File: src/rtl/shift_seq_ctrl_if.sv
// Command channel of the shift sequencer: valid/ready handshake plus the
// command payload (operation, load data, repeat count, fill bit).
interface shift_seq_ctrl_if #(
  parameter int WIDTH = 4,
  parameter int CNT_W = 4
);
  logic             cmd_valid;
  logic             cmd_ready;
  logic [1:0]       cmd_op;
  logic [WIDTH-1:0] cmd_data;
  logic [CNT_W-1:0] cmd_count;
  logic             cmd_fill;

  modport master (
    output cmd_valid,
    output cmd_op,
    output cmd_data,
    output cmd_count,
    output cmd_fill,
    input  cmd_ready
  );

  modport slave (
    input  cmd_valid,
    input  cmd_op,
    input  cmd_data,
    input  cmd_count,
    input  cmd_fill,
    output cmd_ready
  );
endinterface

File: src/rtl/shift_seq_ctrl.sv
// shift_seq_ctrl: accepts one command at a time (LOAD, SHR, SHL, ROTR) and
// drives mode / parallel_in / serial inputs of a universal shift register
// cycle by cycle, pulsing done at completion.
// Optional feature macro: SHIFT_SEQ_ROTATE_EN. When defined, op 11 rotates
// right using q_fb[0]; otherwise op 11 completes at once like a zero count.
// Outputs are registered from the next state so they line up with the state
// register; serial_in_right is muxed straight from q_fb while rotating.
module shift_seq_ctrl #(
  parameter int WIDTH = 4,
  parameter int CNT_W = 4
) (
  input  logic             clk,
  input  logic             reset,
  shift_seq_ctrl_if.slave  cmd,
  input  logic [WIDTH-1:0] q_fb,
  output logic [1:0]       mode,
  output logic [WIDTH-1:0] parallel_in,
  output logic             serial_in_left,
  output logic             serial_in_right,
  output logic             busy,
  output logic             done
);

  localparam logic [1:0] ST_IDLE  = 2'd0;
  localparam logic [1:0] ST_LOAD  = 2'd1;
  localparam logic [1:0] ST_SHIFT = 2'd2;
  localparam logic [1:0] ST_DONE  = 2'd3;

  localparam logic [1:0] OP_LOAD = 2'b00;
  localparam logic [1:0] OP_SHR  = 2'b01;
  localparam logic [1:0] OP_SHL  = 2'b10;
  localparam logic [1:0] OP_ROTR = 2'b11;

  localparam logic [1:0] MODE_HOLD  = 2'b00;
  localparam logic [1:0] MODE_RIGHT = 2'b01;
  localparam logic [1:0] MODE_LEFT  = 2'b10;
  localparam logic [1:0] MODE_LOAD  = 2'b11;

  localparam logic [CNT_W-1:0] CNT_ZERO = {CNT_W{1'b0}};
  localparam logic [CNT_W-1:0] CNT_ONE  = {{(CNT_W-1){1'b0}}, 1'b1};

`ifdef SHIFT_SEQ_ROTATE_EN
  localparam logic ROT_EN = 1'b1;
`else
  localparam logic ROT_EN = 1'b0;
`endif

  logic [1:0]       state_r, state_next_s;
  logic [1:0]       op_r, op_next_s;
  logic [WIDTH-1:0] data_r, data_next_s;
  logic             fill_r, fill_next_s;
  logic [CNT_W-1:0] rem_r, rem_next_s;

  logic [1:0]       mode_r, mode_next_s;
  logic [WIDTH-1:0] pin_r, pin_next_s;
  logic             sil_r, sil_next_s;
  logic             sir_r, sir_next_s;
  logic             rot_r, rot_next_s;
  logic             busy_r, done_r;

  logic             accept_s;
  logic             zero_cnt_s;
  logic             unused_q_s;

  // Ready only in IDLE and never while reset is held low.
  assign cmd.cmd_ready = (state_r == ST_IDLE) && reset;
  assign accept_s      = cmd.cmd_valid && cmd.cmd_ready;
  // A shift with no steps, or a rotate when rotation is compiled out, goes straight to DONE.
  assign zero_cnt_s    = (cmd.cmd_count == CNT_ZERO) || ((cmd.cmd_op == OP_ROTR) && !ROT_EN);

  // Next state and command latch; remaining counts down once per shift cycle.
  always_comb begin
    state_next_s = state_r;
    op_next_s    = op_r;
    data_next_s  = data_r;
    fill_next_s  = fill_r;
    rem_next_s   = rem_r;
    case (state_r)
      ST_IDLE: begin
        if (accept_s) begin
          op_next_s   = cmd.cmd_op;
          data_next_s = cmd.cmd_data;
          fill_next_s = cmd.cmd_fill;
          rem_next_s  = cmd.cmd_count;
          if (cmd.cmd_op == OP_LOAD) begin
            state_next_s = ST_LOAD;
          end else if (zero_cnt_s) begin
            state_next_s = ST_DONE;
          end else begin
            state_next_s = ST_SHIFT;
          end
        end else begin
          state_next_s = ST_IDLE;
        end
      end
      ST_LOAD: begin
        state_next_s = ST_DONE;
      end
      ST_SHIFT: begin
        rem_next_s = rem_r - CNT_ONE;
        if (rem_r == CNT_ONE) begin
          state_next_s = ST_DONE;
        end else begin
          state_next_s = ST_SHIFT;
        end
      end
      ST_DONE: begin
        state_next_s = ST_IDLE;
      end
      default: begin
        state_next_s = ST_IDLE;
      end
    endcase
  end

  // Output decode of the upcoming state so the registered outputs match it.
  always_comb begin
    mode_next_s = MODE_HOLD;
    pin_next_s  = {WIDTH{1'b0}};
    sil_next_s  = 1'b0;
    sir_next_s  = 1'b0;
    rot_next_s  = 1'b0;
    case (state_next_s)
      ST_LOAD: begin
        mode_next_s = MODE_LOAD;
        pin_next_s  = data_next_s;
      end
      ST_SHIFT: begin
        case (op_next_s)
          OP_SHR: begin
            mode_next_s = MODE_RIGHT;
            sir_next_s  = fill_next_s;
          end
          OP_SHL: begin
            mode_next_s = MODE_LEFT;
            sil_next_s  = fill_next_s;
          end
          OP_ROTR: begin
            mode_next_s = MODE_RIGHT;
            rot_next_s  = 1'b1;
          end
          default: begin
            mode_next_s = MODE_HOLD;
          end
        endcase
      end
      default: begin
        mode_next_s = MODE_HOLD;
      end
    endcase
  end

  // State, latched command and output registers with synchronous active-low reset.
  always_ff @(posedge clk) begin
    if (!reset) begin
      state_r <= ST_IDLE;
      op_r    <= 2'b00;
      data_r  <= {WIDTH{1'b0}};
      fill_r  <= 1'b0;
      rem_r   <= CNT_ZERO;
      mode_r  <= MODE_HOLD;
      pin_r   <= {WIDTH{1'b0}};
      sil_r   <= 1'b0;
      sir_r   <= 1'b0;
      rot_r   <= 1'b0;
      busy_r  <= 1'b0;
      done_r  <= 1'b0;
    end else begin
      state_r <= state_next_s;
      op_r    <= op_next_s;
      data_r  <= data_next_s;
      fill_r  <= fill_next_s;
      rem_r   <= rem_next_s;
      mode_r  <= mode_next_s;
      pin_r   <= pin_next_s;
      sil_r   <= sil_next_s;
      sir_r   <= sir_next_s;
      rot_r   <= rot_next_s;
      busy_r  <= (state_next_s != ST_IDLE);
      done_r  <= (state_next_s == ST_DONE);
    end
  end

  assign mode           = mode_r;
  assign parallel_in    = pin_r;
  assign serial_in_left = sil_r;
  assign busy           = busy_r;
  assign done           = done_r;

`ifdef SHIFT_SEQ_ROTATE_EN
  // While rotating, the bit leaving at q[0] re-enters at the MSB.
  assign serial_in_right = rot_r ? q_fb[0] : sir_r;
  assign unused_q_s      = ^q_fb[WIDTH-1:1];
`else
  assign serial_in_right = sir_r;
  assign unused_q_s      = ^{q_fb, rot_r};
`endif

endmodule

File: src/flat_wrapper.sv
// flat-port wrapper written by rule: the top's interface ports become plain ports
module shift_seq_ctrl_flat 
#(
  parameter int WIDTH = 4,
  parameter int CNT_W = 4
)
  (clk, reset, q_fb, mode, parallel_in, serial_in_left, serial_in_right, busy, done, cmd_cmd_valid, cmd_cmd_op, cmd_cmd_data, cmd_cmd_count, cmd_cmd_fill, cmd_cmd_ready);
  shift_seq_ctrl_if #(.WIDTH(WIDTH), .CNT_W(CNT_W)) cmd_i ();
  input  logic clk;
  input  logic reset;
  input  logic [WIDTH-1:0] q_fb;
  output logic [1:0] mode;
  output logic [WIDTH-1:0] parallel_in;
  output logic serial_in_left;
  output logic serial_in_right;
  output logic busy;
  output logic done;
  input wire logic [$bits(cmd_i.cmd_valid)-1:0] cmd_cmd_valid;
  input wire logic [$bits(cmd_i.cmd_op)-1:0] cmd_cmd_op;
  input wire logic [$bits(cmd_i.cmd_data)-1:0] cmd_cmd_data;
  input wire logic [$bits(cmd_i.cmd_count)-1:0] cmd_cmd_count;
  input wire logic [$bits(cmd_i.cmd_fill)-1:0] cmd_cmd_fill;
  output wire logic [$bits(cmd_i.cmd_ready)-1:0] cmd_cmd_ready;
  assign cmd_i.cmd_valid = cmd_cmd_valid;
  assign cmd_i.cmd_op = cmd_cmd_op;
  assign cmd_i.cmd_data = cmd_cmd_data;
  assign cmd_i.cmd_count = cmd_cmd_count;
  assign cmd_i.cmd_fill = cmd_cmd_fill;
  assign cmd_cmd_ready = cmd_i.cmd_ready;
  shift_seq_ctrl #(.WIDTH(WIDTH), .CNT_W(CNT_W)) u_core (.clk(clk), .reset(reset), .cmd(cmd_i), .q_fb(q_fb), .mode(mode), .parallel_in(parallel_in), .serial_in_left(serial_in_left), .serial_in_right(serial_in_right), .busy(busy), .done(done));
endmodule
File: config.mk
export PLATFORM = ihp-sg13g2
export DESIGN_NAME = shift_seq_ctrl_flat
export DESIGN_NICKNAME = d
export VERILOG_FILES = /design/src/rtl/shift_seq_ctrl_if.sv /design/src/rtl/shift_seq_ctrl.sv /design/src/flat_wrapper.sv
export SDC_FILE = /design/constraint.sdc
export NUM_CORES = 1
export LEC_CHECK = 0
export BUFFER_PORTS_ARGS = -buffer_cell sg13g2_buf_2
export CORE_AREA = 18 18 81 84
export CTS_CLUSTER_DIAMETER = 50
export DETAILED_ROUTE_END_ITERATION = 10
export DIE_AREA = 0 0 99 102
export PLACE_DENSITY_LB_ADDON = 0.12
export SLEW_MARGIN = 20
export SYNTH_ARGS = -nofsm -noshare
export SYNTH_HDL_FRONTEND = slang
export SYNTH_SLANG_ARGS = --single-unit
File: constraint.sdc
create_clock -name clk -period 2 [get_ports clk]
set_clock_uncertainty 0.1 [all_clocks]
set_input_delay 0.6 -clock clk [delete_from_list [all_inputs] [get_ports clk]]
set_output_delay 0.6 -clock clk [all_outputs]
set_load 0.05 [all_outputs]
==> impl_metrics.json, run 1 <==
{
  "grt_first_pass_wirelength_um": 5210,
  "critPathCaptureType": "primary output",
  "die_h_um": 102,
  "timing.slew.headroom_pct": 91.8,
  "mostFrequentLayoutCell": "buf_2",
  "vias": 823,
  "cts_tree": "done",
  "antenna_found_initial": 0,
  "cts_resized": 0,
  "rsz0062_at_grt": "false",
  "rows": 17,
  "tns_ps": 0,
  "seq_area_frac_synth_pct": 57.0,
  "drv_slew": 0,
  "critPathRequiredTime_ps": 1300,
  "initial_utilization_pct": 49.3,
  "root_buffer": "buf_2",
  "instances_no_fill": 160,
  "clkSinkCount": 23,
  "pwr-share-comb_pct": 13.3,
  "ff2ff_path_depth": 5,
  "gp_congestion": 0.459,
  "holdBufCountCts": 0,
  "grt_max_degree": 9,
  "vdd_drop_max_mv": 2.68,
  "cts_setup_buffers": 0,
  "min_period_ps": 1600,
  "vias_per_cell": 5.14,
  "cts_buffers": 5,
  "setup_viol": 0,
  "path_clk_slew_ps": 70,
  "p_leak_uw": 0.107,
  "pre_cts_slack_ps": 255,
  "grt_pass1_vias": 898,
  "core_area_um2": 4010,
  "antenna_cells": 0,
  "postLayoutCoreUtil_pct": 59.8,
  "whs_path_depth": 2,
  "ys_seq_elements": 23,
  "firstDrtPassIters": 4,
  "area_growth_pct": 21.3,
  "ys_warn_count": 1,
  "layout_setup_ws_ps": 397,
  "ys_types": 25,
  "route.detailed.drc": 0,
  "syn_area_per_cell_um2": 18.3,
  "cp.arrival_ps": 900,
  "fin_nets": 179,
  "p_clk_share_pct": 15.3,
  "die-width_um": 99,
  "dp.cells": 154,
  "min_period_over_period_pct": 80.2,
  "p_per_area_nw_per_um2": 390,
  "htree_levels": 2,
  "io_pins": 29,
  "power_frac_seq_pct": 71.4,
  "layout_common_cells": "buf_2, dfrbpq_1, tiehi",
  "hold_viol_final": 0,
  "hp-class": "reg -> reg",
  "grt_use_total_pct": 4.83,
  "antenna_left": 0,
  "drv_fanout": 0,
  "grt_overflow_total": 0,
  "netlist_instances": 108,
  "worst_pin_slew_ps": 206,
  "cap_violations": 0,
  "port_buffers": 24,
  "drtIter0Drc": 47,
  "drive_gt1_share_pct": 20.0,
  "fin_hold_ws_ps": 241,
  "synth_area_um2": 1980,
  "power_switching_share_pct": 18.5,
  "critPathLaunchType": "flop",
  "dp_hpwl_um": 2480,
  "power_switching_uw": 173,
  "clk_latency_ps": 200,
  "cts_max_path_buffers": 2,
  "path_class": "reg -> out",
  "taps": 0,
  "outcome": "finished clean",
  "crit_fanout": 8,
  "intPower_uw": 761,
  "wl_per_cell_um": 19.3,
  "clock.fmax_mhz": 624,
  "routed_wirelength_um": 3080,
  "die_area_um2": 10100
}
power by group through the flow:
stage               sequential, µW  clock [µW]  combinational [µW]
floorplan                      687           0                81.1
global placement               678           0                 122
detailed placement             678           0                 124
CTS                            666         149                 124
global route                   667         166                 138
finish                         667         143                 124
layer usage:
metal | GRT usage (%) | wire length (µm) | vias up
Metal2 | 11.7 | 1740 | 346
Metal5 | 0 | 0 | -
Metal4 | 0 | 50 | 0
Metal1 | - | - | 467
Metal3 | 7.99 | 1290 | 10
critical path, stage by stage (launching register included):
cell and delay (ps):
dfrbpq_1 260, nor2_1 180, and2_1 130, buf_2 140
synth_stat cells:
library cell,number,area share [%]
nor2b_2,1,0.64
nor2b_1,9,4.1
buf_4,1,0.73
mux2_2,2,2.0
a21o_1,1,0.64
nand3b_1,1,0.64
dfrbpq_1,23,57
nor2_1,6,2.2
or4_1,2,1.5
tiehi,1,0.37
buf_1,2,0.73
a21oi_1,10,4.6
or3_1,1,0.64
nand3_1,5,2.3
a221oi_1,1,0.73
inv_1,4,1.1
o21ai_1,7,3.2
nor3_1,1,0.46
nor4_1,1,0.55
nand2b_1,4,1.8
and2_1,13,6.0
or2_1,1,0.46
nand2_1,4,1.5
mux2_1,6,5.5
a22oi_1,1,0.55
registers in the layout, indices dropped and copies added (netlist names):
| name | count |
|---|---|
| u_core.data_r | 4 |
| u_core.parallel_in | 4 |
| u_core.rem_r | 4 |
| u_core.mode | 2 |
| u_core.op_r | 2 |
| u_core.state_r | 2 |
| u_core.busy | 1 |
| u_core.done | 1 |
| u_core.fill_r | 1 |
| u_core.serial_in_left | 1 |
| u_core.serial_in_right | 1 |
metrics by stage:
step | instance area (µm²) | power, µW
2_1_floorplan | 2140 | 768
3_3_place_gp | 2350 | 800
3_5_place_dp | 2350 | 802
4_1_cts | 2400 | 939
5_1_grt | 2400 | 972
6_report | 2400 | 934
area by class of cell:
| class | instances | area (µm²) |
|---|---|---|
| Sequential cell | 23 | 1130 |
| Clock inverter | 1 | 5.44 |
| Clock buffer | 5 | 45.4 |
| Inverter | 4 | 21.8 |
| Timing Repair Buffer | 27 | 240 |
| Multi-Input combinational cell | 77 | 791 |
| Fill cell | 236 | 1610 |
| Tie cell | 23 | 167 |
logic make-up (layout without fill, tap and decap cells):
group / count (synthesis) / after routing / synth area share [%]
AOI/OAI and AO/OA: 20 / 20 / 9.73
other: 1 / 23 / 0.367
and+or+nand+nor: 49 / 49 / 22.8
DFF: 23 / 23 / 57.0
buffers and inverters: 7 / 37 / 2.57
muxes: 8 / 8 / 7.53
worst paths after layout:
| kind | from | end | slack [ps] |
|---|---|---|---|
| worst max-delay path | u_core.state_r[0] | cmd_cmd_ready | 400 |
| worst min register to register | u_core.rem_r[2] | u_core.rem_r[2] | 240 |
| worst min-delay path | u_core.rem_r[2] | u_core.rem_r[2] | 240 |
| worst max register to register | u_core.state_r[0] | u_core.serial_in_right | 630 |
(Power assumes the default switching activity.)
==> inputs of run 2 (changes only) <==
Settings changed: ABC_AREA from default to 1.
Clock period 2 ns to 1.5 ns, I/O delays scaled along.
==> impl_metrics.json, run 2 <==
{
  "outcome": "finished clean",
  "worst_pin_slew_ps": 217,
  "p_leak_uw": 0.104,
  "initial_utilization_pct": 49.0,
  "critPathLaunchType": "input port",
  "core_area_um2": 4010,
  "dp_hpwl_um": 2710,
  "critPathBufInv": 3,
  "die_area_um2": 10100,
  "regArea_um2": 1130,
  "worstHoldStart": "u_core.data_r[0]",
  "antenna_found_initial": 0,
  "cap_violations": 0,
  "hold_viol_final": 0,
  "vias": 884,
  "path_clk_slew_ps": 60,
  "critPathCaptureType": "primary output",
  "root_buffer": "buf_2",
  "min_period_ps": 1370,
  "htree_levels": 2,
  "clk_latency_ps": 190,
  "cts_max_path_buffers": 2,
  "fin_hold_ws_ps": 261,
  "holdBufCountCts": 0,
  "crit_fanout": 3,
  "path_class": "in -> out",
  "ys_types": 21,
  "syn_area_per_cell_um2": 15.8,
  "antenna_cells": 0,
  "r2r_start": "u_core.state_r[1]",
  "taps": 0,
  "setup_viol": 0,
  "synth_top_area_share_pct": 57.3,
  "drv_fanout": 0,
  "routed_wirelength_um": 3210,
  "cts_tree": "done",
  "p_per_area_nw_per_um2": 519,
  "die-width_um": 99,
  "synth_area_um2": 1960,
  "synthFlopType": "dfrbpq_1",
  "port_buffers": 24,
  "yosys-top-cells-count": "dfrbpq_1, nand2_1, nor2_1",
  "io_pins": 29,
  "crit_family": "buffers and inverters",
  "route.detailed.drc": 0,
  "fin_nets": 202,
  "clkSinkCount": 23,
  "grt_overflow_total": 0,
  "synth.most_common_cell": "dfrbpq_1",
  "drive_gt1_share_pct": 19.1,
  "grt_max_degree": 9,
  "ys_seq_elements": 23,
  "max_stage_delay_ps": 170,
  "num-fill-cells": 228,
  "firstDrtPassIters": 4,
  "netlist_instances": 124,
  "synth_area_leaders": "dfrbpq_1, nand2_1, nor2_1",
  "min_period_over_period_pct": 91.4,
  "ff2ff_path_depth": 7,
  "rsz0062_at_grt": "false",
  "cp_cell_sequence": "buf_2, inv_4, nor3_2, buf_2",
  "layout_setup_ws_ps": 129,
  "grt_pass1_vias": 885,
  "drtIter0Drc": 54,
  "postLayoutCoreUtil_pct": 61.3,
  "die_h_um": 102,
  "rows": 17,
  "cts_resized": 0,
  "vdd_drop_max_mv": 6.06,
  "pre_cts_slack_ps": 21.4,
  "clock.fmax_mhz": 729,
  "r2r-end": "u_core.rem_r[1]",
  "yosysTopAreaCell": "dfrbpq_1",
  "hp-class": "reg -> reg",
  "cts_buffers": 5,
  "slowest_stage": "buf_2",
  "timing.slew.headroom_pct": 91.4,
  "reg2reg_slack_ps": 230,
  "tns_ps": 0,
  "antenna_left": 0,
  "cp.arrival_ps": 820,
  "worstHoldEndpoint": "u_core.data_r[0]",
  "grt_first_pass_wirelength_um": 5200,
  "power_uw": 1270,
  "layout_common_cells": "buf_2, dfrbpq_1, tiehi",
  "gp_congestion": 0.486,
  "mostFrequentLayoutCell": "buf_2",
  "multi_input_area_um2": 735,
  "cts_setup_buffers": 0,
  "whs_path_depth": 2,
  "grt_use_total_pct": 4.86,
  "vias_per_cell": 4.83,
  "seq_area_frac_synth_pct": 57.3,
  "drv_slew": 0,
  "wl_per_cell_um": 17.5,
  "critPathRequiredTime_ps": 950,
  "area_growth_pct": 25.0,
  "crit_top_cell": "buf_2",
  "ys_warn_count": 1
}
==> run 2: cell count changes after synthesis, moves of 4 or more <==
cell,previous run,this run
and2_1,13,1
a21oi_1,10,6
o21ai_1,7,12
mux2_1,6,1
nor2b_1,9,3
nor2_1,6,22
inv_1,4,13
nand2_1,4,22
==> run 2: report_power, final <==
part / switching, µW / internal [µW] / total (µW)
logic: 122 / 69.4 / 191
clock network: 116 / 68.6 / 184
registers: 15.4 / 884 / 899
total: 253 / 1020 / 1270
==> run 2: layer usage <==
layer	routed length (µm)	global-route usage, %	part of all wire [%]	vias to the layer above
Metal1	-	-	-	506
Metal2	1790	12.6	56	357
Metal3	1270	7.06	40	21
Metal4	146	0.376	4.6	0
Metal5	0	0	0	-
==> run 2: per-stage QoR <==
stage                     std cells  area (µm²)
after floorplan                 146        2140
after global placement          177        2410
after detailed placement        177        2410
after CTS                       183        2460
after global routing            183        2460
final                           183        2460
==> run 2: kinds of logic (layout without fill, tap and decap cells) <==
kind of cell	count (synthesis)	after routing	synth area share, %
other cells	1	23	0.369
xor+xnor	1	1	0.739
simple gates	63	63	25.7
mux	1	1	0.923
buf+inv	15	52	5.26
compound gates	20	20	9.70
flops	23	23	57.3
==> run 2: cell type report <==
class | instances | share of cell area (%)
sequential | 23 | 45.9
inverter | 13 | 3.10
clock inverter | 1 | 0.222
tie | 23 | 6.79
timing repair buffer | 33 | 12.3
multi-input combinational | 85 | 29.9
clock buffer | 5 | 1.85
==> run 2: tightest hold or removal path, stage by stage (launching register included) <==
cell	delay, ps
dfrbpq_1	180
o21ai_1	120
nor2_1	30
==> run 2: worst max path at each step <==
stage | start | end | cells past startpoint
finish | reset | cmd_cmd_ready | 4
global route | u_core.state_r[1] | u_core.rem_r[1] | 7
CTS | reset | cmd_cmd_ready | 4
detailed placement | reset | u_core.parallel_in[3] | 8
global placement | reset | u_core.parallel_in[1] | 8
floorplan | reset | u_core.mode[1] | 9
==> inputs of run 3 (changes only) <==
Settings changed: CORE_AREA 18 18 81 84 to default, CORE_UTILIZATION from default to 30, DIE_AREA 0 0 99 102 to default.
==> impl_metrics.json, run 3 (same netlist as run 2, synthesis figures left out) <==
{
  "fin_nets": 209,
  "root_buffer": "buf_4",
  "routed_wirelength_um": 3280,
  "timing.slew.headroom_pct": 90.7,
  "multi_input_area_um2": 735,
  "rsz0062_at_grt": "false",
  "die_h_um": 116,
  "startpoint": "reset",
  "hold_viol_final": 0,
  "wl_metal4_um": 42,
  "p_per_area_nw_per_um2": 534,
  "grt_first_pass_wirelength_um": 5670,
  "area_growth_pct": 29.0,
  "critPathLaunchType": "input port",
  "cp_cell_sequence": "buf_2, inv_4, nor3_2, buf_2",
  "wl_per_cell_um": 17.3,
  "cts_max_path_buffers": 2,
  "route.detailed.drc": 0,
  "path_class": "in -> out",
  "cap_violations": 0,
  "num-fill-cells": 423,
  "die_area_um2": 13400,
  "outcome": "finished clean",
  "setup_viol": 0,
  "port_buffers": 24,
  "critPathRequiredTime_ps": 950,
  "clkSinkCount": 23,
  "fin_hold_ws_ps": 249,
  "vias": 885,
  "firstDrtPassIters": 4,
  "core_area_um2": 6400,
  "path_clk_slew_ps": 40,
  "cts_tree": "done",
  "hp-class": "reg -> reg",
  "clk_latency_ps": 190,
  "drtIter0Drc": 105,
  "min_period_over_period_pct": 92.4,
  "grt_pass1_vias": 995,
  "drive_gt1_share_pct": 18.4,
  "die-width_um": 116,
  "cts_resized": 0,
  "whs_path_depth": 2,
  "tns_ps": 0,
  "ff2ff_path_depth": 7,
  "regArea_um2": 1130,
  "io_pins": 29,
  "mostFrequentLayoutCell": "buf_2",
  "antenna_found_initial": 0,
  "wl_metal3_um": 1440,
  "holdBufCountCts": 0,
  "clock.fmax_mhz": 721,
  "grt_use_total_pct": 3.84,
  "crit_fanout": 4,
  "worstHoldStart": "u_core.data_r[1]",
  "grt_max_degree": 9,
  "taps": 0,
  "antenna_cells": 0,
  "max_stage_delay_ps": 170,
  "power_uw": 1350,
  "metal2Wirelength_um": 1800,
  "crit_top_cell": "buf_2",
  "vias_per_cell": 4.66,
  "layout_common_cells": "buf_2, dfrbpq_1, tiehi",
  "htree_levels": 2,
  "critPathCaptureType": "primary output",
  "p_leak_uw": 0.248,
  "gp_congestion": 0.477,
  "drv_fanout": 0,
  "cts_buffers": 5,
  "initial_utilization_pct": 30.7,
  "slowest_stage": "buf_2",
  "vdd_drop_max_mv": 2.22,
  "worst_pin_slew_ps": 232,
  "cts_setup_buffers": 0,
  "instances_no_fill": 190,
  "r2r_start": "u_core.state_r[1]",
  "grt_overflow_total": 0,
  "antenna_left": 0,
  "dp_hpwl_um": 2660,
  "min_period_ps": 1390,
  "dp.cells": 184,
  "cp.arrival_ps": 840,
  "drv_slew": 0,
  "rows": 21,
  "dr.max_layer_used": "Metal4"
}
run 3: power breakdown:
part	internal, µW	switching, µW	total [µW]
logic	74.5	122	197
clock network	125	130	255
registers	888	14.8	903
run 3: worst max-delay path: cells and delay by family:
kind,cells,cell delay [ps]
buffers and inverters,3,280
and+or+nand+nor,1,100
run 3: final timing paths:
check                           to  slack, ps
hold / removal    u_core.data_r[1]        250
hold reg to reg   u_core.data_r[1]        250
setup reg to reg    u_core.mode[1]        260
setup / recovery     cmd_cmd_ready        110
run 3: stage by stage:
step	util (%)	cell area, µm²	setup slack [ps]
after floorplan	-	2140	16.6
after global placement	38.4	2460	33.1
after detailed placement	38.4	2460	21.2
after CTS	39.6	2530	107
after global routing	39.6	2530	81.8
final	39.6	2530	113
run 3: metal layers:
metal	global-route usage, %	vias up
Metal5	0	-
Metal1	-	523
Metal4	0	0
Metal2	9.76	352
Metal3	6.06	10
run 3: area by class of cell:
cell class	count	area share [%]
multi-input combinational	85	29.0
tie	23	6.59
clock inverter	1	0.215
timing repair buffer	40	13.9
inverter	13	3.01
clock buffer	5	2.86
sequential	23	44.5
